This design was run with modified .lib files in place of the original ASAP7 PDK's. Gate delays, capacitances and power were changed (see the excerpt below), so these are not the results of the original ASAP7. The PDK's .lef, .gds and wire RC files are unchanged.

<file path="src/rtl/csr_exec_ctrl.sv">
// rtl/csr_exec_ctrl.sv - In-order CSR execution sequencer: buffers issued CSR ops,
// waits for each to reach the ROB head, then performs the read-modify-write and wakes dependents.
module csr_exec_ctrl #(
    parameter int DEPTH = 4,
    parameter int PHY_W = 8
) (
    input  logic                       clk,
    input  logic                       reset,
    input  logic                       in_valid,
    input  logic [31:0]                in_inst_num,
    input  logic [PHY_W-1:0]           in_rd,
    input  logic [3:0]                 in_op,
    input  logic                       in_src_imm,
    input  logic [PHY_W-1:0]           in_op1_phy,
    input  logic [11:0]                in_csr_addr,
    input  logic [31:0]                in_imm,
    output logic [PHY_W-1:0]           prf_raddr,
    input  logic [31:0]                prf_rdata,
    output logic [11:0]                csr_raddr,
    input  logic [31:0]                csr_rdata,
    input  logic [31:0]                rob_head_inst,
    input  logic                       flush,
    output logic                       csr_we,
    output logic [11:0]                csr_waddr,
    output logic [31:0]                csr_wdata,
    output logic                       CSR_done,
    output logic [PHY_W-1:0]           CSR_phy,
    output logic [31:0]                CSR_result,
    output logic                       full,
    output logic [$clog2(DEPTH):0]     count,
    output logic                       overflow
);
    localparam int AW = (DEPTH > 1) ? $clog2(DEPTH) : 1;
    localparam int CW = $clog2(DEPTH) + 1;

    typedef enum logic [1:0] {S_IDLE, S_WAIT, S_EXEC} state_t;
    state_t state;

    logic [31:0]      mem_inst   [DEPTH];
    logic [PHY_W-1:0] mem_rd     [DEPTH];
    logic [3:0]       mem_op     [DEPTH];
    logic             mem_src    [DEPTH];
    logic [PHY_W-1:0] mem_op1    [DEPTH];
    logic [11:0]      mem_addr   [DEPTH];
    logic [4:0]       mem_imm    [DEPTH];

    logic [AW-1:0] wr_ptr, rd_ptr;
    logic          push, pop;
    logic [31:0]   src_val, new_val;
    logic          we_c;
    logic          unused_imm_hi;

    assign unused_imm_hi = ^in_imm[31:5];

    assign full      = (count == CW'(DEPTH));
    assign push      = in_valid && !full && !flush;
    assign pop       = (state == S_EXEC) && !flush;
    assign prf_raddr = mem_op1[rd_ptr];
    assign csr_raddr = mem_addr[rd_ptr];

    function automatic logic [AW-1:0] ptr_inc(input logic [AW-1:0] p);
        return (p == AW'(DEPTH - 1)) ? '0 : p + AW'(1);
    endfunction

    // Set/clear ops with an all-zero source must not touch the CSR (no side effects).
    always_comb begin
        src_val = mem_src[rd_ptr] ? {27'b0, mem_imm[rd_ptr]} : prf_rdata;
        new_val = csr_rdata;
        we_c    = 1'b0;
        case (mem_op[rd_ptr])
            4'h1: begin
                new_val = src_val;
                we_c    = 1'b1;
            end
            4'h2: begin
                new_val = csr_rdata | src_val;
                we_c    = (src_val != 32'b0);
            end
            4'h3: begin
                new_val = csr_rdata & ~src_val;
                we_c    = (src_val != 32'b0);
            end
            default: ;
        endcase
    end

    always_ff @(posedge clk) begin
        if (push) begin
            mem_inst[wr_ptr] <= in_inst_num;
            mem_rd[wr_ptr]   <= in_rd;
            mem_op[wr_ptr]   <= in_op;
            mem_src[wr_ptr]  <= in_src_imm;
            mem_op1[wr_ptr]  <= in_op1_phy;
            mem_addr[wr_ptr] <= in_csr_addr;
            mem_imm[wr_ptr]  <= in_imm[4:0];
        end
    end

    always_ff @(posedge clk) begin
        if (reset) begin
            state      <= S_IDLE;
            wr_ptr     <= '0;
            rd_ptr     <= '0;
            count      <= '0;
            csr_we     <= 1'b0;
            csr_waddr  <= '0;
            csr_wdata  <= '0;
            CSR_done   <= 1'b0;
            CSR_phy    <= '0;
            CSR_result <= '0;
            overflow   <= 1'b0;
        end else begin
            csr_we   <= 1'b0;
            CSR_done <= 1'b0;
            if (in_valid && full)
                overflow <= 1'b1;
            if (flush) begin
                state  <= S_IDLE;
                wr_ptr <= '0;
                rd_ptr <= '0;
                count  <= '0;
            end else begin
                if (push)
                    wr_ptr <= ptr_inc(wr_ptr);
                if (pop)
                    rd_ptr <= ptr_inc(rd_ptr);
                count <= count + CW'(push) - CW'(pop);
                case (state)
                    S_IDLE: if (count != '0) state <= S_WAIT;
                    S_WAIT: if (rob_head_inst == mem_inst[rd_ptr]) state <= S_EXEC;
                    S_EXEC: begin
                        csr_we     <= we_c;
                        csr_waddr  <= mem_addr[rd_ptr];
                        csr_wdata  <= new_val;
                        CSR_done   <= 1'b1;
                        CSR_phy    <= mem_rd[rd_ptr];
                        CSR_result <= csr_rdata;
                        state      <= (count > CW'(1)) ? S_WAIT : S_IDLE;
                    end
                    default: state <= S_IDLE;
                endcase
            end
        end
    end
endmodule

</file>
<file path="config.mk">
export PLATFORM = asap7
export DESIGN_NAME = csr_exec_ctrl
export DESIGN_NICKNAME = d
export VERILOG_FILES = /design/src/rtl/csr_exec_ctrl.sv
export SDC_FILE = /design/constraint.sdc
export NUM_CORES = 1
export LEC_CHECK = 0
export ABC_AREA = 0
export BUFFER_PORTS_ARGS = -buffer_cell BUFx4_ASAP7_75t_R
export CAP_MARGIN = 15
export CORE_MARGIN = 1
export CORE_UTILIZATION = 41
export CORNER = WC
export CTS_CLUSTER_SIZE = 28
export DETAILED_ROUTE_END_ITERATION = 7
export HOLD_SLACK_MARGIN = 5.0
export PLACE_DENSITY = 0.65
export SKIP_LAST_GASP = 1
export SYNTH_ARGS = -nofsm -noshare
export SYNTH_HDL_FRONTEND = slang
export SYNTH_SLANG_ARGS = --single-unit
export TNS_END_PERCENT = 5
export WC_NLDM_LIB_FILES = /design/modified/asap7sc7p5t_AO_RVT_SS_nldm_211120.lib /design/modified/asap7sc7p5t_INVBUF_RVT_SS_nldm_220122.lib /design/modified/asap7sc7p5t_OA_RVT_SS_nldm_211120.lib /design/modified/asap7sc7p5t_SIMPLE_RVT_SS_nldm_211120.lib /design/modified/asap7sc7p5t_SEQ_RVT_SS_nldm_220123.lib
</file>
<file path="constraint.sdc">
# times in ps, capacitances in fF
create_clock -name clk -period 800 [get_ports clk]
set_input_delay 160 -clock clk [delete_from_list [all_inputs] [get_ports clk]]
set_output_delay 160 -clock clk [all_outputs]
set_load 2 [all_outputs]
</file>
<file path="asap7_excerpts/config.mk">
# From asap7/config.mk (excerpt)
# The design's config.mk overrides what is set with ?=.
export DONT_USE_CELLS          = *x1p*_ASAP7* *xp*_ASAP7*
export DONT_USE_CELLS          += SDF* ICG*
export PLACE_DENSITY ?= 0.60
export MIN_ROUTING_LAYER       ?= M2
export MIN_CLK_ROUTING_LAYER   ?= M4
export MAX_ROUTING_LAYER       ?= M7
</file>
<file path="asap7_excerpts/tech.lef">
# From asap7/lef/asap7_tech_1x_201209.lef (excerpt)
LAYER M1
  TYPE ROUTING ;
  DIRECTION VERTICAL ;
  PITCH 0.036 ;
  WIDTH 0.018 ;
END M1
LAYER M2
  TYPE ROUTING ;
  DIRECTION HORIZONTAL ;
  WIDTH 0.018 ;
  PITCH 0.045 0.036 ;
END M2
LAYER M3
  TYPE ROUTING ;
  DIRECTION VERTICAL ;
  PITCH 0.036 ;
  WIDTH 0.018 ;
END M3
LAYER M4
  TYPE ROUTING ;
  DIRECTION HORIZONTAL ;
  PITCH 0.048 ;
  WIDTH 0.024 ;
END M4
LAYER M5
  TYPE ROUTING ;
  DIRECTION VERTICAL ;
  PITCH 0.048 ;
  WIDTH 0.024 ;
END M5
LAYER M6
  TYPE ROUTING ;
  DIRECTION HORIZONTAL ;
  PITCH 0.064 ;
  WIDTH 0.032 ;
END M6
LAYER M7
  TYPE ROUTING ;
  DIRECTION VERTICAL ;
  PITCH 0.064 ;
  WIDTH 0.032 ;
  TYPE ROUTING ;
  DIRECTION VERTICAL ;
END M7
# From asap7/lef/asap7sc7p5t_28_R_1x_220121a.lef (excerpt)
SITE asap7sc7p5t
  CLASS CORE ;
  SIZE 0.054 BY 0.270 ;
END asap7sc7p5t
</file>
<file path="asap7_excerpts/setRC.tcl">
# From asap7/setRC.tcl (excerpt)
# Resistance in kohm and capacitance in fF, per um of wire. Final timing uses extracted values instead.
set_layer_rc -layer M2 -resistance 4.62311E-02 -capacitance 1.84542E-01
set_layer_rc -layer M3 -resistance 3.63251E-02 -capacitance 1.53955E-01
set_layer_rc -layer M4 -resistance 2.03083E-02 -capacitance 1.89434E-01
set_layer_rc -layer M5 -resistance 1.93005E-02 -capacitance 1.71593E-01
set_layer_rc -layer M6 -resistance 1.18619E-02 -capacitance 1.76146E-01
set_layer_rc -layer M7 -resistance 1.25311E-02 -capacitance 1.47030E-01
set_wire_rc -signal -resistance 3.23151E-02 -capacitance 1.73323E-01
set_wire_rc -clock -resistance 5.13971E-02 -capacitance 1.44549E-01
</file>
<file path="asap7_excerpts/modified/cells.lib">
/* Modified .lib (not the original ASAP7 values) */
/* Excerpt of the modified library that the flow read. It holds, for a selection of cell families,
   the type with the most instances after synthesis of run 1. Some cells of the worst setup path
   after layout of run 1 are included. Some of that path's arcs have their delay table, with only
   the index points near the path's slews and loads. Further tables are examples, with their first
   few index points only. Units and nominal conditions, the same in each file, are given once.
   Everything else is left out. */
/* /design/modified/asap7sc7p5t_AO_RVT_SS_nldm_211120.lib (modified) */
library (asap7sc7p5t_AO_RVT_SS_nldm_211120) {
  delay_model : table_lookup;
  capacitive_load_unit (1,ff);
  leakage_power_unit : "1pW";
  time_unit : "1ps";
  voltage_unit : "1V";
  nom_voltage : 0.63;
  lu_table_template (delay_template_7x7_x1) {
    variable_1 : input_net_transition;
    variable_2 : total_output_net_capacitance;
  }
  power_lut_template (power_template_7x7_x1) {
    variable_1 : input_transition_time;
    variable_2 : total_output_net_capacitance;
  }
  cell (AO21x1_ASAP7_75t_R) {
    area : 0.08748;
    leakage_power () {
      value : 845.652;
    }
    pin (Y) {
      direction : output;
      function : "(A1 * A2) + (B)";
      timing () {
        related_pin : "A2";
        timing_sense : positive_unate;
        timing_type : combinational;
        cell_fall (delay_template_7x7_x1) {
          index_1 ("20, 40, 80");
          index_2 ("1.44, 2.88");
          values ( \
            "34.2942, 41.5677", \
            "39.5292, 46.8217", \
            "47.0816, 54.6649" \
          );
        }
      }
      internal_power () {
        related_pin : "B";
        when : "(!A1 * !A2)";
        rise_power (power_template_7x7_x1) {
          index_1 ("5, 10, 20");
          index_2 ("0.72, 1.44, 2.88");
          values ( \
            "0.0627512, 0.0648098, 0.066383", \
            "0.0609335, 0.0630717, 0.0647936", \
            "0.0575915, 0.0594834, 0.0616256" \
          );
        }
      }
    }
    pin (A1) {
      direction : input;
      capacitance : 0.591682;
      rise_capacitance : 0.591682;
      fall_capacitance : 0.583119;
    }
    pin (A2) {
      direction : input;
      capacitance : 0.60749;
      rise_capacitance : 0.607216;
      fall_capacitance : 0.60749;
    }
    pin (B) {
      direction : input;
      capacitance : 0.608512;
      rise_capacitance : 0.604142;
      fall_capacitance : 0.608512;
    }
  }
}
/* /design/modified/asap7sc7p5t_INVBUF_RVT_SS_nldm_220122.lib (modified) */
library (asap7sc7p5t_INVBUF_RVT_SS_nldm_211120) {
  lu_table_template (delay_template_7x7_x1) {
    variable_1 : input_net_transition;
    variable_2 : total_output_net_capacitance;
  }
  cell (BUFx2_ASAP7_75t_R) {
    area : 0.0729;
    leakage_power () {
      value : 1659.59;
    }
    pin (Y) {
      direction : output;
      function : "A";
    }
    pin (A) {
      direction : input;
      capacitance : 0.45585;
      rise_capacitance : 0.45585;
      fall_capacitance : 0.455738;
    }
  }
  cell (BUFx3_ASAP7_75t_R) {
    area : 0.08748;
    pin (Y) {
      direction : output;
      function : "A";
      timing () {
        related_pin : "A";
        timing_sense : positive_unate;
        timing_type : combinational;
        cell_rise (delay_template_7x7_x1) {
          index_1 ("20, 40, 80");
          index_2 ("2.88, 5.76, 11.52, 23.04");
          values ( \
            "32.1122, 39.0748, 52.2293, 78.0331", \
            "39.1306, 46.0619, 59.2071, 85.0456", \
            "49.3825, 56.497, 69.7426, 95.489" \
          );
        }
      }
    }
    pin (A) {
      direction : input;
      capacitance : 0.528936;
      rise_capacitance : 0.52889;
      fall_capacitance : 0.528936;
    }
  }
  cell (BUFx4_ASAP7_75t_R) {
    area : 0.10206;
    pin (Y) {
      direction : output;
      function : "A";
      timing () {
        related_pin : "A";
        timing_sense : positive_unate;
        timing_type : combinational;
        cell_fall (delay_template_7x7_x1) {
          index_1 ("10, 20, 40");
          index_2 ("2.88, 5.76");
          values ( \
            "43.0033, 48.775", \
            "46.6424, 52.4246", \
            "54.4078, 60.1287" \
          );
        }
      }
    }
    pin (A) {
      direction : input;
      capacitance : 0.460247;
      rise_capacitance : 0.460247;
      fall_capacitance : 0.459571;
    }
  }
  cell (INVx1_ASAP7_75t_R) {
    area : 0.04374;
    leakage_power () {
      value : 325.293;
    }
    pin (Y) {
      direction : output;
      function : "!A";
    }
    pin (A) {
      direction : input;
      capacitance : 0.486163;
      rise_capacitance : 0.486163;
      fall_capacitance : 0.485614;
    }
  }
  cell (INVx5_ASAP7_75t_R) {
    area : 0.10206;
    pin (Y) {
      direction : output;
      function : "!A";
      timing () {
        related_pin : "A";
        timing_sense : negative_unate;
        timing_type : combinational;
        cell_rise (delay_template_7x7_x1) {
          index_1 ("40, 80, 160");
          index_2 ("23.04, 46.08");
          values ( \
            "48.5904, 78.8284", \
            "63.888, 94.435", \
            "86.8526, 124.743" \
          );
        }
      }
    }
    pin (A) {
      direction : input;
      capacitance : 2.26614;
      rise_capacitance : 2.26614;
      fall_capacitance : 2.26375;
    }
  }
}
/* /design/modified/asap7sc7p5t_OA_RVT_SS_nldm_211120.lib (modified) */
library (asap7sc7p5t_OA_RVT_SS_nldm_211120) {
  lu_table_template (delay_template_7x7_x1) {
    variable_1 : input_net_transition;
    variable_2 : total_output_net_capacitance;
  }
  cell (OA211x2_ASAP7_75t_R) {
    area : 0.11664;
    leakage_power () {
      value : 1773.33;
    }
    pin (Y) {
      direction : output;
      function : "(A1 * B * C) + (A2 * B * C)";
    }
    pin (A1) {
      direction : input;
      capacitance : 0.416317;
      rise_capacitance : 0.41405;
      fall_capacitance : 0.416317;
    }
    pin (A2) {
      direction : input;
      capacitance : 0.442891;
      rise_capacitance : 0.442891;
      fall_capacitance : 0.442477;
    }
    pin (B) {
      direction : input;
      capacitance : 0.335747;
      rise_capacitance : 0.335747;
      fall_capacitance : 0.33114;
    }
    pin (C) {
      direction : input;
      capacitance : 0.345144;
      rise_capacitance : 0.345144;
      fall_capacitance : 0.338807;
    }
  }
  cell (OAI21x1_ASAP7_75t_R) {
    area : 0.11664;
    pin (Y) {
      direction : output;
      function : "(!A1 * !A2) + (!B)";
      timing () {
        related_pin : "A2";
        timing_sense : negative_unate;
        timing_type : combinational;
        cell_fall (delay_template_7x7_x1) {
          index_1 ("80, 160, 320");
          index_2 ("0.72, 1.44");
          values ( \
            "22.171, 26.6762", \
            "29.0528, 35.2146", \
            "38.1865, 46.595" \
          );
        }
      }
    }
    pin (A1) {
      direction : input;
      capacitance : 0.945981;
      rise_capacitance : 0.945981;
      fall_capacitance : 0.937002;
    }
    pin (A2) {
      direction : input;
      capacitance : 0.804418;
      rise_capacitance : 0.804418;
      fall_capacitance : 0.802699;
    }
    pin (B) {
      direction : input;
      capacitance : 1.07416;
      rise_capacitance : 1.07331;
      fall_capacitance : 1.07416;
    }
  }
}
/* /design/modified/asap7sc7p5t_SIMPLE_RVT_SS_nldm_211120.lib (modified) */
library (asap7sc7p5t_SIMPLE_RVT_SS_nldm_211120) {
  lu_table_template (delay_template_7x7_x1) {
    variable_1 : input_net_transition;
    variable_2 : total_output_net_capacitance;
  }
  power_lut_template (power_template_7x7_x1) {
    variable_1 : input_transition_time;
    variable_2 : total_output_net_capacitance;
  }
  cell (AND2x2_ASAP7_75t_R) {
    area : 0.08748;
    leakage_power () {
      value : 2100.37;
    }
    pin (Y) {
      direction : output;
      function : "(A * B)";
      timing () {
        related_pin : "A";
        timing_sense : positive_unate;
        timing_type : combinational;
        cell_rise (delay_template_7x7_x1) {
          index_1 ("5, 10");
          index_2 ("1.44, 2.88, 5.76");
          values ( \
            "28.3316, 34.0124, 44.018", \
            "29.7593, 35.4373, 45.4499" \
          );
        }
      }
    }
    pin (A) {
      direction : input;
      capacitance : 0.519095;
      rise_capacitance : 0.519095;
      fall_capacitance : 0.507099;
    }
    pin (B) {
      direction : input;
      capacitance : 0.56885;
      rise_capacitance : 0.56827;
      fall_capacitance : 0.56885;
    }
  }
  cell (FAx1_ASAP7_75t_R) {
    area : 0.20412;
    leakage_power () {
      value : 1293.33;
    }
    pin (CON) {
      direction : output;
      function : "(!A * !B) + (!A * !CI) + (!B * !CI)";
      timing () {
        related_pin : "A";
        timing_sense : negative_unate;
        timing_type : combinational;
        cell_rise (delay_template_7x7_x1) {
          index_1 ("5, 10");
          index_2 ("0.72, 1.44");
          values ( \
            "28.4436, 37.543", \
            "30.1051, 39.2323" \
          );
        }
      }
    }
    pin (SN) {
      direction : output;
      function : "(A * B * !CI) + (A * !B * CI) + (!A * B * CI) + (!A * !B * !CI)";
    }
    pin (A) {
      direction : input;
      capacitance : 1.93363;
      rise_capacitance : 1.93363;
      fall_capacitance : 1.92984;
    }
    pin (B) {
      direction : input;
      capacitance : 2.11574;
      rise_capacitance : 2.11456;
      fall_capacitance : 2.11574;
    }
    pin (CI) {
      direction : input;
      capacitance : 1.60551;
      rise_capacitance : 1.60022;
      fall_capacitance : 1.60551;
    }
  }
  cell (NAND2x1_ASAP7_75t_R) {
    area : 0.08748;
    leakage_power () {
      value : 928.109;
    }
    pin (Y) {
      direction : output;
      function : "(!A) + (!B)";
      timing () {
        related_pin : "A";
        timing_sense : negative_unate;
        timing_type : combinational;
        cell_rise (delay_template_7x7_x1) {
          index_1 ("5, 10, 20");
          index_2 ("0.72, 1.44");
          values ( \
            "20.5308, 27.0409", \
            "22.786, 29.3519", \
            "27.6382, 34.1643" \
          );
        }
      }
    }
    pin (A) {
      direction : input;
      capacitance : 1.03589;
      rise_capacitance : 1.03589;
      fall_capacitance : 0.99951;
    }
    pin (B) {
      direction : input;
      capacitance : 1.03538;
      rise_capacitance : 1.03527;
      fall_capacitance : 1.03538;
    }
  }
  cell (NOR2x1_ASAP7_75t_R) {
    area : 0.08748;
    leakage_power () {
      value : 1136.13;
    }
    pin (Y) {
      direction : output;
      function : "(!A * !B)";
      timing () {
        related_pin : "A";
        timing_sense : negative_unate;
        timing_type : combinational;
        cell_rise (delay_template_7x7_x1) {
          index_1 ("5, 10, 20");
          index_2 ("0.72, 1.44");
          values ( \
            "17.8492, 23.8013", \
            "19.9383, 25.9346", \
            "23.5548, 29.5959" \
          );
        }
      }
      internal_power () {
        related_pin : "B";
        rise_power (power_template_7x7_x1) {
          index_1 ("5, 10, 20");
          index_2 ("0.72, 1.44, 2.88");
          values ( \
            "0.230991, 0.234353, 0.236199", \
            "0.224798, 0.228831, 0.232204", \
            "0.219802, 0.223082, 0.228118" \
          );
        }
      }
    }
    pin (A) {
      direction : input;
      capacitance : 1.06243;
      rise_capacitance : 1.03179;
      fall_capacitance : 1.06243;
    }
    pin (B) {
      direction : input;
      capacitance : 1.07989;
      rise_capacitance : 1.07989;
      fall_capacitance : 1.07794;
    }
  }
  cell (OR2x2_ASAP7_75t_R) {
    area : 0.08748;
    leakage_power () {
      value : 1424.89;
    }
    pin (Y) {
      direction : output;
      function : "(A) + (B)";
      timing () {
        related_pin : "A";
        timing_sense : positive_unate;
        timing_type : combinational;
        cell_rise (delay_template_7x7_x1) {
          index_1 ("5, 10, 20");
          index_2 ("1.44, 2.88");
          values ( \
            "37.6367, 45.2923", \
            "40.3536, 48.002", \
            "45.5015, 53.1302" \
          );
        }
      }
    }
    pin (A) {
      direction : input;
      capacitance : 0.439922;
      rise_capacitance : 0.432118;
      fall_capacitance : 0.439922;
    }
    pin (B) {
      direction : input;
      capacitance : 0.452744;
      rise_capacitance : 0.452744;
      fall_capacitance : 0.451808;
    }
  }
  cell (XNOR2x2_ASAP7_75t_R) {
    area : 0.16038;
    leakage_power () {
      value : 2427.17;
    }
    pin (Y) {
      direction : output;
      function : "(A * B) + (!A * !B)";
      timing () {
        related_pin : "A";
        timing_sense : positive_unate;
        timing_type : combinational;
        when : "B";
        cell_rise (delay_template_7x7_x1) {
          index_1 ("5, 10");
          index_2 ("1.44, 2.88");
          values ( \
            "28.0365, 33.2107", \
            "29.2001, 34.376" \
          );
        }
      }
    }
    pin (A) {
      direction : input;
      capacitance : 0.685665;
      rise_capacitance : 0.685047;
      fall_capacitance : 0.685665;
    }
    pin (B) {
      direction : input;
      capacitance : 0.652681;
      rise_capacitance : 0.652681;
      fall_capacitance : 0.587972;
    }
  }
}
/* /design/modified/asap7sc7p5t_SEQ_RVT_SS_nldm_220123.lib (modified) */
library (asap7sc7p5t_SEQ_RVT_SS_nldm_220123) {
  lu_table_template (delay_template_7x7) {
    variable_1 : input_net_transition;
    variable_2 : total_output_net_capacitance;
  }
  power_lut_template (passive_power_template_7x1) {
    variable_1 : input_transition_time;
  }
  cell (DFFHQNx1_ASAP7_75t_R) {
    area : 0.2916;
    leakage_power () {
      value : 1637.08;
    }
    pin (QN) {
      direction : output;
      function : "IQN";
    }
    pin (CLK) {
      direction : input;
      capacitance : 0.482369;
      rise_capacitance : 0.482292;
      fall_capacitance : 0.482369;
      internal_power () {
        when : "(!D * !QN)";
        fall_power (passive_power_template_7x1) {
          index_1 ("5, 10, 20");
          values ( \
            "0.356529, 0.354867, 0.351631" \
          );
        }
      }
    }
    pin (D) {
      direction : input;
      capacitance : 0.566704;
      rise_capacitance : 0.566704;
      fall_capacitance : 0.56015;
    }
    ff (IQN,IQNN) {
      clocked_on : "CLK";
      next_state : "!D";
    }
  }
  cell (DFFHQNx3_ASAP7_75t_R) {
    area : 0.32076;
    pin (QN) {
      direction : output;
      function : "IQN";
      timing () {
        related_pin : "CLK";
        timing_sense : non_unate;
        timing_type : rising_edge;
        cell_fall (delay_template_7x7) {
          index_1 ("10, 20, 40");
          index_2 ("2.88, 5.76, 11.52");
          values ( \
            "106.643, 118.613, 136.413", \
            "110.091, 122.043, 139.835", \
            "116.763, 128.703, 146.491" \
          );
        }
      }
    }
    pin (CLK) {
      direction : input;
      capacitance : 0.483272;
      rise_capacitance : 0.483272;
      fall_capacitance : 0.482601;
    }
    pin (D) {
      direction : input;
      capacitance : 0.567043;
      rise_capacitance : 0.567043;
      fall_capacitance : 0.560461;
    }
    ff (IQN,IQNN) {
      clocked_on : "CLK";
      next_state : "!D";
    }
  }
}
</file>
Results with the modified .lib:
---- Cells and area after synthesis of run 1, for the excerpt's cell types ----
cells by type
  cell type                      count  area of all instances (µm²)
  AO21x1                         398    34.817
  DFFHQNx1                       378    110.225
  NOR2x1                         290    25.369
  INVx1                          192    8.398
  BUFx2                          171    12.466
  OA211x2                        147    17.146
  NAND2x1                        109    9.535
  OR2x2                          64     5.599
  AND2x2                         57     4.986
  OAI21x1                        31     3.616
  XNOR2x2                        30     4.811
  BUFx3                          17     1.487
  FAx1                           1      0.204
  types not in the excerpt (24)  155    20.660
  total                          2040   259.320

---- Cell delays on the worst setup path of the routed design of run 1 ----
Loads are pin plus wire capacitance. Wire resistance can move a delay away from a plain table lookup.
launch
  path kind ............................... register to output
  launch clock arrival .................... 139.7 ps
arcs
  cell type  timing arc  edges       wire delay to the input (ps)  slew at the input (ps)  fanout  load capacitance (fF)  arc delay (ps)  arrival at the output (ps)
  DFFHQNx3   CLK->QN     rise->fall  0.0                           24.1                    2       3.43                   113.6           253.3
  INVx5      A->Y        fall->rise  0.4                           52.4                    23      25.44                  49.9            303.6
  BUFx6f     A->Y        rise->rise  7.8                           94.4                    18      16.56                  61.3            372.7
  BUFx3      A->Y        rise->rise  1.6                           52.5                    6       5.75                   49.1            423.4
  BUFx3      A->Y        rise->rise  0.5                           36.1                    15      17.38                  67.6            491.5
  OAI21x1    A2->Y       rise->fall  8.2                           101.5                   1       0.68                   23.8            523.4
  AO21x1     A2->Y       fall->fall  0.1                           25.5                    2       1.87                   37.8            561.3
  BUFx4      A->Y        fall->fall  0.4                           26.4                    1       2.18                   47.7            609.3
at the end point
  arrival ................................. 609.5 ps
  required time ........................... 640.0 ps
  slack ................................... 30.5 ps

Results with the modified .lib:
==> results of run 1 <==
[power groups by stage]
stage	registers (mW)	logic (mW)	clock network [mW]
after floorplan	0.454	0.179	0
after global placement	0.457	0.220	0
after detailed placement	0.457	0.222	0
after CTS	0.447	0.223	0.374
after global routing	0.449	0.233	0.388
final	0.446	0.222	0.368
[routing by layer]
layer	vias up	routed length (um)	track usage [%]
M2	9427	2380	22.3
M7	-	0	0
M3	840	2650	17.9
M5	2	201	2.05
M6	0	0	0
M4	169	541	2.72
M1	6944	-	-
[final cells by class]
| class | count | area (um2) |
|---|---|---|
| clock inverters | 14 | 1.28 |
| inverters | 193 | 8.56 |
| repair buffers | 323 | 33.2 |
| flip-flops and latches | 378 | 110 |
| fillers | 3072 | 329 |
| clock buffers | 33 | 9.80 |
| multi-input cells | 1268 | 125 |
| well taps | 231 | 6.74 |
[flip-flops by register name (all words and copies together) (netlist names), named ones only]
name / count
wr_ptr: 2
mem_inst: 128
mem_op1: 32
mem_op: 16
mem_addr: 48
count: 3
rd_ptr: 2
csr_wdata: 32
mem_rd: 32
mem_imm: 20
CSR_phy: 8
CSR_done: 1
overflow: 1
csr_waddr: 12
CSR_result: 32
state: 2
csr_we: 1
mem_src: 4
[Yosys cell counts, types with 2 or more instances]
master | instances | area (um2)
AOI221x1_ASAP7_75t_R | 2 | 0.408
AOI21x1_ASAP7_75t_R | 13 | 1.52
OR4x1_ASAP7_75t_R | 5 | 0.510
AND2x2_ASAP7_75t_R | 57 | 4.99
INVx1_ASAP7_75t_R | 192 | 8.40
BUFx3_ASAP7_75t_R | 17 | 1.49
BUFx12f_ASAP7_75t_R | 2 | 0.525
NOR2x1_ASAP7_75t_R | 290 | 25.4
OA22x2_ASAP7_75t_R | 4 | 0.583
XNOR2x2_ASAP7_75t_R | 30 | 4.81
NOR3x1_ASAP7_75t_R | 2 | 0.321
BUFx2_ASAP7_75t_R | 171 | 12.5
OA21x2_ASAP7_75t_R | 9 | 0.919
DFFHQNx1_ASAP7_75t_R | 378 | 110
OA211x2_ASAP7_75t_R | 147 | 17.1
AND3x1_ASAP7_75t_R | 13 | 1.14
OR2x2_ASAP7_75t_R | 64 | 5.60
AO21x1_ASAP7_75t_R | 398 | 34.8
NAND2x1_ASAP7_75t_R | 109 | 9.54
BUFx6f_ASAP7_75t_R | 10 | 1.46
OR3x1_ASAP7_75t_R | 22 | 1.92
NOR2x2_ASAP7_75t_R | 2 | 0.292
AND5x1_ASAP7_75t_R | 5 | 0.583
AOI211x1_ASAP7_75t_R | 29 | 5.07
OR5x1_ASAP7_75t_R | 5 | 0.583
XOR2x2_ASAP7_75t_R | 22 | 3.53
OAI21x1_ASAP7_75t_R | 31 | 3.62
XNOR2x1_ASAP7_75t_R | 2 | 0.350
[kinds of logic (layout without fill, tap and decap cells)]
logic type | count (synthesis) | in the layout | synth area share [%]
buffers and inverters | 394 | 563 | 9.45
xor gates and xnor gates | 54 | 54 | 3.35
AOI/OAI and AO/OA | 636 | 636 | 24.9
and+or+nand+nor | 577 | 577 | 19.8
adders and majority gates | 1 | 1 | 0.0787
DFF | 378 | 378 | 42.5
[worst max-delay path by stage]
stage	startpoint	to	slack (ps)	cells after the start
global placement	flip-flop	state[1]$_SDFFE_PP0P_	100	11
floorplan	flip-flop	prf_raddr[3]	170	10
finish	flip-flop	csr_raddr[1]	30	7
global route	flip-flop	csr_raddr[1]	3	7
detailed placement	flip-flop	state[1]$_SDFFE_PP0P_	98	11
CTS	flip-flop	csr_raddr[0]	3	6
[critical path, cell delays in order, from the launching register on]
cell                  delay (ps)
DFFHQNx3_ASAP7_75t_R         114
INVx5_ASAP7_75t_R             50
BUFx6f_ASAP7_75t_R            61
BUFx3_ASAP7_75t_R             49
BUFx3_ASAP7_75t_R             68
OAI21x1_ASAP7_75t_R           24
AO21x1_ASAP7_75t_R            38
BUFx4_ASAP7_75t_R             48
[through the flow]
step / area [um2] / hold WS (ps) / std cells / total power, mW / util, %
2_1_floorplan: 259 / 78.5 / 2040 / 0.633 / -
3_3_place_gp: 283 / 81.3 / 2393 / 0.676 / 45.4
3_5_place_dp: 283 / 81.0 / 2393 / 0.679 / 45.4
4_1_cts: 294 / 56.8 / 2440 / 1.04 / 47.2
5_1_grt: 294 / 54.1 / 2440 / 1.07 / 47.2
6_report: 294 / 64.9 / 2440 / 1.04 / 47.2
[repair_timing]
| action | CTS | global route |
|---|---|---|
| gates resized for setup | 0 | 3 |
| endpoints found under the hold margin | 0 | 0 |
| setup endpoints to repair | 0 | 16 |
[placed cells by master (no fill, tap or decap), drive strengths merged, types with 29 or more instances in the layout]
cell type,Yosys,layout
AO21,399,399
OR2,64,64
NOR2,292,292
OA211,147,147
NAND2,109,109
BUF,201,356
OAI21,31,31
AOI211,29,29
AND2,57,57
DFFHQN,378,378
XNOR2,32,32
INV,193,206
==> results.txt, run 1 <==
The run finished with clean final reports. The number of hold violations in the final report came out at 0. The critical path startpoint category is a flip-flop. The instance count along the most critical hold path is 2. The detailed placement HPWL is 4020 um. The floorplan step set the die height to 27.1 um. STA puts the critical path data arrival time at roughly 610 ps.

The setup violation total in the final timing report is 0. The count of input and output buffers came out at 280. The final number of max-transition violations came out at 0.

The global placer's final weighted congestion came out at 0.562. The actual slew at the worst max-slew pin came out at 268 ps. The number of cells traversed by the worst register-to-register path came out at 11. Among all flip-flop cells after synthesis, the most frequent one is DFFHQNx1_ASAP7_75t_R. The post-synthesis sequential element count is 378.

In the final design database the tool counted around 2400 nets. The count of standard-cell rows came out at 92. The cell sitting at the root of the clock tree is a BUFx8_ASAP7_75t_R. The post-synthesis async set-or-reset flop share came out at 0%. The via count normalized by instance count came out at around 7.

The net load switching power is between 200 and 300 uW. The area of the die is 737 um2. The via count of the first global-routing pass came out at 16118. The routed layout has around 17000 vias. The total area inside the core boundary comes to 624 um2. The first detailed-routing pass ran for 4 iterations. The share of total power dissipated in combinational logic is 21.4%. In this run the tightest slew margin relative to its limit is between 15 and 20%.

The number of violations reported at the end of detailed-routing iteration 0 is 322. The clock network latency to the later pin of the worst-skew pair is 142 ps. The detail route stage leaves a number of antenna-violating nets equal to 0. The number of max-capacitance violations reported is 0.

The routed design has 5770 um of wire. The startpoint identified for the worst hold timing path is reset. The ratio of cells with drive above 1 in the final layout is between 30% and 40%. The sequential share of the synthesized area came out at 42.5%. For this design, the sink count on the clock tree is 378. The floorplan die width came out at 27.1 um. Dividing the synthesized area by the synthesized cell count gives between 0.1 and 0.15 um2. The overall overflow remaining after global route came out at 0. The setup total negative slack came out at 0 ps. The path with the worst hold slack has its endpoint at csr_wdata[11]$_SDFFE_PP0P_.

The I/O pin count came out at between 300 and 400. The largest voltage drop on the vdd net is about 1.4 mV. The total DRC errors in the routed layout is 0.

The critical path is of the flip-flop to primary output type. The share of total power in the clock network is 35.5%. The total nets after synthesis came out at between 2000 and 2500. The fraction of the cycle the final worst path needs came out at 96.2%. The cell area after synthesis came out at 259 um2. The top achievable clock speed is 1.30 GHz.

The first global-routing pass estimated 8760 um of wire. The final period demand of the worst path is 770 ps. Entering global routing, the biggest net connects 73 pins. The analysis attributes to cell leakage a power of 2700 nW. The power density of the placed cells came out at about 3500 nW/um2.

The clock tree skew after final layout came out at approximately 16 ps. The capturing element type of the critical path is a primary output. The number of buffers between clock root and the deepest sink is 3.

The endpoint required time on the critical path is ~640 ps. Once routing completed, OpenROAD measured the worst setup slack at 30.5 ps. OpenSTA, run right after detailed placement, puts the worst setup slack at 98.1 ps. In this run the critical register-to-register path is captured at state[1]$_SDFFE_PP0P_.

The number of unique standard cell types used by synthesis is 37. The count of warnings emitted by yosys came out at 1. The type of the tightest min-delay check is input port to flip-flop.

Net switching is 28.3% of the power. Setup repair after global routing left no endpoint under its margin. 0 antenna diodes ended up in the layout. The clock tree from TritonCTS is done. The area growth from synthesis to layout is 13.5%. TritonCTS created 26 clock buffers.

After clock tree synthesis, the clock-pin slew on the worst setup and hold paths is 24 ps. The synthesized instance count came out at slightly above 2000. The worst-case register-to-register setup slack came out at 68 ps. The post-detailed-route wirelength per cell came out at ~2.4 um.

Cell internal power was estimated by the tool at 741 uW. The total global-route track usage came out at a little under a tenth. The total of hold buffers inserted after clock tree synthesis came out at 0. The number of setup buffers added after CTS is 0. The starting density of the core is 41.6%. The number of H-tree levels came out at 1. The share of total power in sequential cells is 43.1%. Along the worst path, the maximum fanout reaches 23.
Note: power is estimated with default switching activity, not from simulation.
==> run 2, diff against run 1 <==
--- a/config.mk
+++ b/config.mk
@@ -5,12 +5,12 @@
 export SDC_FILE = /design/constraint.sdc
 export NUM_CORES = 1
 export LEC_CHECK = 0
-export ABC_AREA = 0
+export ABC_AREA = 1
 export BUFFER_PORTS_ARGS = -buffer_cell BUFx4_ASAP7_75t_R
 export CAP_MARGIN = 15
-export CORE_MARGIN = 1
 export CORE_UTILIZATION = 41
 export CORNER = WC
+export CTS_BUF_LIST = BUFx4_ASAP7_75t_R BUFx8_ASAP7_75t_R
 export CTS_CLUSTER_SIZE = 28
 export DETAILED_ROUTE_END_ITERATION = 7
 export HOLD_SLACK_MARGIN = 5.0
Results with the modified .lib:
==> run 2 against run 1 <==
  * Wire length up 9.1%
  * Synthesized cell count up 11%
  * Final cell count up 13%
  * Via count up 11%
  * Combinational power about the same
  * Clock power down 2%
  * Register-to-register slack better by 39 ps
  * Maximum frequency about the same
  * Power down 1.2%
  * Non-clock buffer count down 4
  * Hold slack worse by 4.2 ps
  * Count of clock-buffer cells in the layout up 26
  * Largest cell class unchanged
==> results.txt, run 2 <==
The flow ran to the end, and the final reports show no timing, DRC or antenna violations. The worst setup path is captured at a primary output. The via count of the first global-routing pass is 18284. The routed via count is a little under 20000.

Setup repair after global routing left no endpoint under its margin. The final-layout fill cell count is 3399. The largest voltage drop on the vdd net is 1.28 mV. The smallest clock period supported by the final layout is computed as 769 ps. The fraction of the cycle the final worst path needs came out at a little over nine tenths. The first-pass detailed-route iteration total came out at 5. The largest fanout on the critical path came out at 30. The number of cells traversed by the worst register-to-register path came out at 8. The M2 usage in global routing came out at between 20 and 25%.

The clock network latency to the later pin of the worst-skew pair is 130 ps. The starting density of the core came out at between 40% and 50%. Routability-driven placement finished with a final weighted congestion of 0.558. The actual slew at the worst max-slew pin came out at between 200 and 300 ps.

Buffers placed on the I/O ports in this run total 280. After synthesis, the most frequently instantiated cells are 512 x AO21x1_ASAP7_75t_R, 378 x DFFHQNx1_ASAP7_75t_R, 320 x NOR2x1_ASAP7_75t_R. Timing analysis after detailed placement gives a worst setup slack of 116 ps. The post-synthesis async set-or-reset flop share came out at 0%. The busiest layer in global routing is M2. By area the synthesized netlist is led by DFFHQNx1_ASAP7_75t_R 40%, AO21x1_ASAP7_75t_R 16%, NOR2x1_ASAP7_75t_R 10%. The via count normalized by instance count came out at ~7.

The storage element area came out at 110 um2. The number of max-capacitance violations reported came out at 0. Buffers added to address setup during post-CTS repair amount to 0. The number of CTS-inserted buffers is 55. The root buffer cell chosen for the clock tree is BUFx8_ASAP7_75t_R. The top achievable clock speed came out at 1.30 GHz. The register with the most flip-flops in the layout has 128 of them. The setup slack after layout came out at about 31 ps. The post-synthesis sequential element count came out at 378. The leakage power of the design came out at 2810 nW. The setup path with the least slack is of type flip-flop to primary output. The count of warnings emitted by yosys came out at 1.

The antenna violation net count after detailed routing came out at 0. In this run the critical register-to-register path is captured at csr_wdata[9]$_SDFFE_PP0P_. The worst pin sits at a relative slew slack of 10.9%. The instance count along the most critical hold path is 2. The ratio of cells with drive above 1 in the final layout is 21.0%. Of all cell types, the one taking the most synthesized area is DFFHQNx1_ASAP7_75t_R. The first-pass GRT wire length came out at 9750 um. After detailed routing, the number of remaining DRC violations is 0. The signal on the critical path passes through INVx5 > BUFx3 > AO21x1 > AO21x1 > NAND2x1 > BUFx4. The clock tree from TritonCTS is done.

Entering global routing, the biggest net connects 67 pins. The largest register by flop count is mem_inst. The startpoint identified for the worst hold timing path is reset. After clock tree synthesis, the flow added hold-fix buffers numbering 0. The min-delay analysis places its worst path in the category input port to flip-flop. The power density of the placed cells is ~3200 nW/um2. The cell area reported after detailed placement came out at 304 um2. The I/O pin count came out at 308. The routed design has ~6300 um of wire.

Clock skew on the completed layout was measured at 10.6 ps. The fraction of M4 tracks used by global routing came out at around 3.1%. The endpoint required time on the critical path is 640 ps. The final layout net count came out at 2680.

Averaged over all synthesized cells, the footprint is 0.123 um2. Setup slack on the worst reg-to-reg path comes out at 107 ps. In the final layout, the registers with the most flip-flops are mem_inst (128), mem_addr (48).

The floorplan die width came out at 28.0 um. The most common cell in the synthesized netlist is AO21x1_ASAP7_75t_R. When the netlist entered floorplanning its net count stood at 2467. After global routing the overflow that remains totals 0. The critical path startpoint category is a flip-flop. The die covers 787 um2. The number of hold violations in the final report came out at 0.

The library cell used most frequently in the layout, excluding fill and tap cells, is AO21x1_ASAP7_75t_R. The post-detailed-route wirelength per cell came out at between 2 and 2.5 um. The highest-delay cell along the critical path is DFFHQNx3_ASAP7_75t_R. For this run, the leading register cell type out of synthesis is DFFHQNx1_ASAP7_75t_R. The detailed placement HPWL came out at 4370 um.

The count of standard-cell rows is 96. The path with the worst hold slack has its endpoint at CSR_phy[7]$_SDFFE_PP0P_. The number of H-tree levels is 2. On the worst path, the slowest cell contributes a delay of between 100 and 150 ps. The total global-route track usage is under 10%. The post-cts resize count is 0. The top cell type by area accounts for roughly 40% of the synthesized area. The floorplan die height came out at 28.0 um. The clock sink count is 378. The setup violation total in the final timing report is 0. The multi-input logic area came out at ~140 um2. The cell area after synthesis came out at 278 um2. The antenna cell count is 0. For this run, the register share of the synthesized area comes to about two fifths. The total power consumption of the routed design is ~1.0 mW. The M3 track demand over resource in global routing is 18.0%.

The clock passes through at most 3 buffers. The setup total negative slack is 0 ps. The number of violations reported at the end of detailed-routing iteration 0 is 332. In this run the standard cell core region covers just under 700 um2.

The final number of max-transition violations is 0. The post-route cell area is between 300 and 400 um2. The library cells used most frequently in the layout, excluding fill and tap cells, are 512 x AO21x1_ASAP7_75t_R, 376 x DFFHQNx1_ASAP7_75t_R, 338 x INVx1_ASAP7_75t_R, 320 x NOR2x1_ASAP7_75t_R, 284 x BUFx4_ASAP7_75t_R. The number of unique standard cell types used by synthesis is 34. Clock-pin slew was measured on the worst setup and hold paths at 22 ps.

Relative to the synthesized area, the layout overhead comes to 13.9%. The data arrival time of the worst path is 609 ps. The synthesized instance count is 2269. The cell that appears most often on the critical path is AO21x1_ASAP7_75t_R.
==> run 2: cell types whose count changed after synthesis, sizes merged, moves of 25 or more <==
| cell | change |
|---|---|
| AO21 | +113 |
| AOI21 | +53 |
| BUF | -38 |
| INV | +129 |
| NAND2 | -56 |
| NOR2 | +29 |
| NOR3 | +25 |
| OA211 | -146 |
| OAI21 | +208 |
| OR2 | -64 |
| XNOR2 | -32 |
==> run 2: cells by family after synthesis <==
group | after synthesis | share of synthesized area (%)
fa+ha+maj | 1 | 0.0734
compound gates | 893 | 32.7
buf+inv | 485 | 10.2
xor+xnor | 18 | 1.04
simple gates | 494 | 16.4
flops | 378 | 39.6
==> run 2: worst max-delay path by stage <==
stage               depth (start not counted)       from  slack, ps                          to
finish                                      6  flip-flop         31                csr_raddr[2]
global route                                6  flip-flop          3                csr_raddr[2]
CTS                                         6  flip-flop         23                csr_raddr[2]
detailed placement                          8  flip-flop        116  csr_wdata[22]$_SDFFE_PP0P_
global placement                            8  flip-flop        124   csr_wdata[9]$_SDFFE_PP0P_
floorplan                                   8  flip-flop        185                prf_raddr[5]
==> run 2: layout make-up <==
type,count,area share (%)
Timing Repair Buffer,319,10.5
Sequential cell,378,34.8
Multi-Input combinational cell,1406,44.0
Clock buffer,59,3.17
Inverter,322,4.51
Tap cell,241,2.22
Clock inverter,41,0.759
==> run 2: stage by stage <==
stage / std cells / util [%] / hold WS, ps
floorplan: 2269 / - / 78.7
global placement: 2666 / 45.2 / 83.5
detailed placement: 2666 / 45.2 / 81.9
CTS: 2766 / 47.1 / 54.9
global route: 2766 / 47.1 / 49.5
finish: 2766 / 47.1 / 60.7
==> run 2: routing by layer <==
| layer | wire, um | up-vias |
|---|---|---|
| M7 | 0 | - |
| M6 | 0 | 0 |
| M5 | 272 | 0 |
| M4 | 594 | 200 |
| M3 | 2820 | 953 |
| M2 | 2610 | 10352 |
| M1 | - | 7792 |
==> run 2: where the power goes <==
part           internal [mW]  switching [mW]  total [mW]
logic                  0.110           0.110       0.222
clock network          0.191           0.169       0.360
registers              0.406          0.0353       0.442
==> run 2: critical path, delay by kind of cell, from the launching register on <==
kind	cells	cell delay (ps)
compound gates	2	67
buf+inv	3	215
simple gates	1	33
flops	1	148
==> run 3, diff against run 2 <==
--- a/config.mk
+++ b/config.mk
@@ -8,13 +8,16 @@
 export ABC_AREA = 1
 export BUFFER_PORTS_ARGS = -buffer_cell BUFx4_ASAP7_75t_R
 export CAP_MARGIN = 15
+export CELL_PAD_IN_SITES_DETAIL_PLACEMENT = 0
+export CELL_PAD_IN_SITES_GLOBAL_PLACEMENT = 1
 export CORE_UTILIZATION = 41
 export CORNER = WC
 export CTS_BUF_LIST = BUFx4_ASAP7_75t_R BUFx8_ASAP7_75t_R
 export CTS_CLUSTER_SIZE = 28
 export DETAILED_ROUTE_END_ITERATION = 7
 export HOLD_SLACK_MARGIN = 5.0
-export PLACE_DENSITY = 0.65
+export PLACE_DENSITY = 0.78
+export REMOVE_ABC_BUFFERS = 1
 export SKIP_LAST_GASP = 1
 export SYNTH_ARGS = -nofsm -noshare
 export SYNTH_HDL_FRONTEND = slang
Results with the modified .lib:
==> run 3 against run 2 <==
  * Sequential power about the same
  * Clock skew decreased by 1.2 ps
  * Wire length decreased by 1.6%
  * Global-route usage decreased by 0.12 points
  * Cell area decreased by 0.13%
  * Critical endpoint is now csr_raddr[8]
==> results.txt, run 3 (same netlist as run 2, synthesis figures left out) <==
For this run, design rule violations remaining after detail routing come to 0. The clock edge transition at the registers on the reported setup and hold paths is 22 ps. The setup violation total in the final timing report came out at 0. The final number of max-transition violations was 0.

The starting density of the core is 41.3%. The floorplan has 96 rows. The number of hold violations in the final report is 0. The setup slack after layout is 45.3 ps. The number of violations reported at the end of detailed-routing iteration 0 is 304.

The placed instance count is 2663. Dividing the detail-routed via count by the number of cells gives 6.98. Across the VDD grid, the largest voltage drop is 1.10 mV. The final layout net count is around 2700. Measured on the finished design, the core utilization comes to 47.0%. The total power consumption of the routed design came out at 1.02 mW. The clock sink count came out at 378. The antenna cell count came out at 0. The design internal power came out at 706 uW. The slowest stage of the critical path belongs to the cell DFFHQNx3_ASAP7_75t_R. In the finished design, the share of the clock period the worst path needs comes to between 90% and 100%. Walking the worst path, the cells encountered are INVx5 > BUFx6f > AO21x1 > AO21x1 > NAND2x1 > BUFx4. The congestion estimate from routability-driven global placement came to 0.546. Compared with the post-synthesis result, the final layout area differs by 13.8%. The endpoint required time on the critical path is 640 ps. The first-pass detailed-route iteration total came out at 4. The H-tree was split into 2 levels. For this design, the CTS-stage hold fixing added 0 buffers.

The cell area reported after detailed placement is 304 um2. By instance count, the cell type seen most on the critical path is AO21x1_ASAP7_75t_R. The category of cells accounting for the largest share of critical-path delay is buffers and inverters. The number of buffers between clock root and the deepest sink is 3. In the layout the commonest cells are 512 x AO21x1_ASAP7_75t_R, 376 x DFFHQNx1_ASAP7_75t_R, 337 x INVx1_ASAP7_75t_R, 320 x NOR2x1_ASAP7_75t_R, 283 x BUFx4_ASAP7_75t_R. The first global-routing pass estimated 9620 um of wire. Setup repair after global routing left no endpoint under its margin. On the final layout, the worst clock skew is around 9.4 ps. The largest registers in the layout are mem_inst (128), mem_addr (48). The count of input and output buffers came out at 280.

The total global-route track usage came out at 9.36%. The combined buffer and inverter count along the critical path came out at 3. The root cell of the clock tree is BUFx8_ASAP7_75t_R. The type of the tightest min-delay check is input port to flip-flop.

The floorplan die width came out at 28.0 um. Ranked by flip-flop count, first place goes to mem_inst. Measured against its own limit, the worst slew margin works out to 20.6%. The final wirelength is 6200 um. The most common cell after layout, fill and taps aside is AO21x1_ASAP7_75t_R. The wire-length estimate of the detail-placed layout is 4190 um. After routing the design area is 316 um2. The final standard cell count with taps included and fillers excluded came out at 2763. The analysis attributes to net switching a power of approximately 310 uW.

The data arrival time of the worst path came out at 595 ps. Measured along the y axis, the die boundary spans 28.0 um. Dividing total power by cell area gives a power density of 3220 nW/um2. Once the clock tree was built, the setup fixing pass inserted 0 buffers. The top achievable clock speed is 1.32 GHz. The pin count of the biggest net entering global routing is 85. The worst slack after detailed placement came out at ~110 ps. The actual slew at the worst max-slew pin is 254 ps. Combinational cells account for a little over a fifth of the total power. The final period demand of the worst path is 755 ps. Dividing the detail-routed wire length by the instance count gives 2.24 um. Per report_power, the clock group accounts for a little over a third of the total.

The post-cts resize count is 0. The number of CTS-inserted buffers is 54. The I/O pin count is 308.

Per report_power, the sequential group accounts for a little over two fifths of the total. The flow ran to the end, and the final reports show no timing, DRC or antenna violations. The overall overflow remaining after global route is 0. TritonCTS built the clock tree.

The area of the core came out at between 600 and 700 um2. The antenna violation net count after detailed routing is 0. The ratio of cells with drive above 1 in the final layout is between 20% and 30%. STA classifies the critical path endpoint as a primary output. The switching portion of total power is 30.5%. The number of max-capacitance violations reported is 0.

STA classifies the critical path startpoint as a flip-flop. The area of the die is 787 um2. The via count of the first global-routing pass came out at about 18000.

The clock network latency to the later pin of the worst-skew pair came out at 130 ps. The leakage power of the design is 2790 nW. The flip-flop count of the largest register, all copies and words added is approximately 130. Across all layers, the routed design uses 19289 vias. The longest individual stage delay on the worst path came out at around 140 ps.

The setup path with the least slack is of type flip-flop to primary output. The largest fanout on the critical path is 32.
## run 3: changes by cell type in the layout (fill, tap and decap cells not counted), sizes merged
cell / change
BUF: -4
INV: +1
## run 3: routing by layer
layer	vias up	wire [um]	track usage (%)
M7	-	0	0
M1	7786	-	-
M6	0	0	0
M5	0	208	2.23
M4	184	624	3.57
M2	10367	2590	22.3
M3	952	2770	17.8
## run 3: worst paths after layout
kind,start,end,slack [ps],depth (start not counted)
min,in_inst_num[27],mem_inst[1][27]$_DFFE_PP_,79,2
min reg2reg,CSR_phy[7]$_SDFFE_PP0P_,CSR_phy[7]$_SDFFE_PP0P_,82,1
max reg2reg,flip-flop,csr_wdata[8]$_SDFFE_PP0P_,134,9
max,flip-flop,csr_raddr[8],45,6
## run 3: power by group through the flow
stage / registers, mW / clock network (mW) / logic [mW]
final: 0.442 / 0.358 / 0.220
after CTS: 0.442 / 0.364 / 0.221
after global routing: 0.444 / 0.382 / 0.232
after detailed placement: 0.453 / 0 / 0.220
after global placement: 0.452 / 0 / 0.218
after floorplan: 0.450 / 0 / 0.182
## run 3: cell type report
class	count	area [um2]
clock buffer	58	9.93
tap	241	7.03
inverter	322	14.3
sequential	378	110
fill	3490	357
clock inverter	42	2.48
multi-input combinational	1406	140
timing repair buffer	316	32.9
## run 3: through the flow
step	hold slack [ps]	setup TNS (ps)
global route	65.7	0
floorplan	77.9	-212152
finish	78.8	0
CTS	70.2	0
global placement	82.1	0
detailed placement	81.5	0
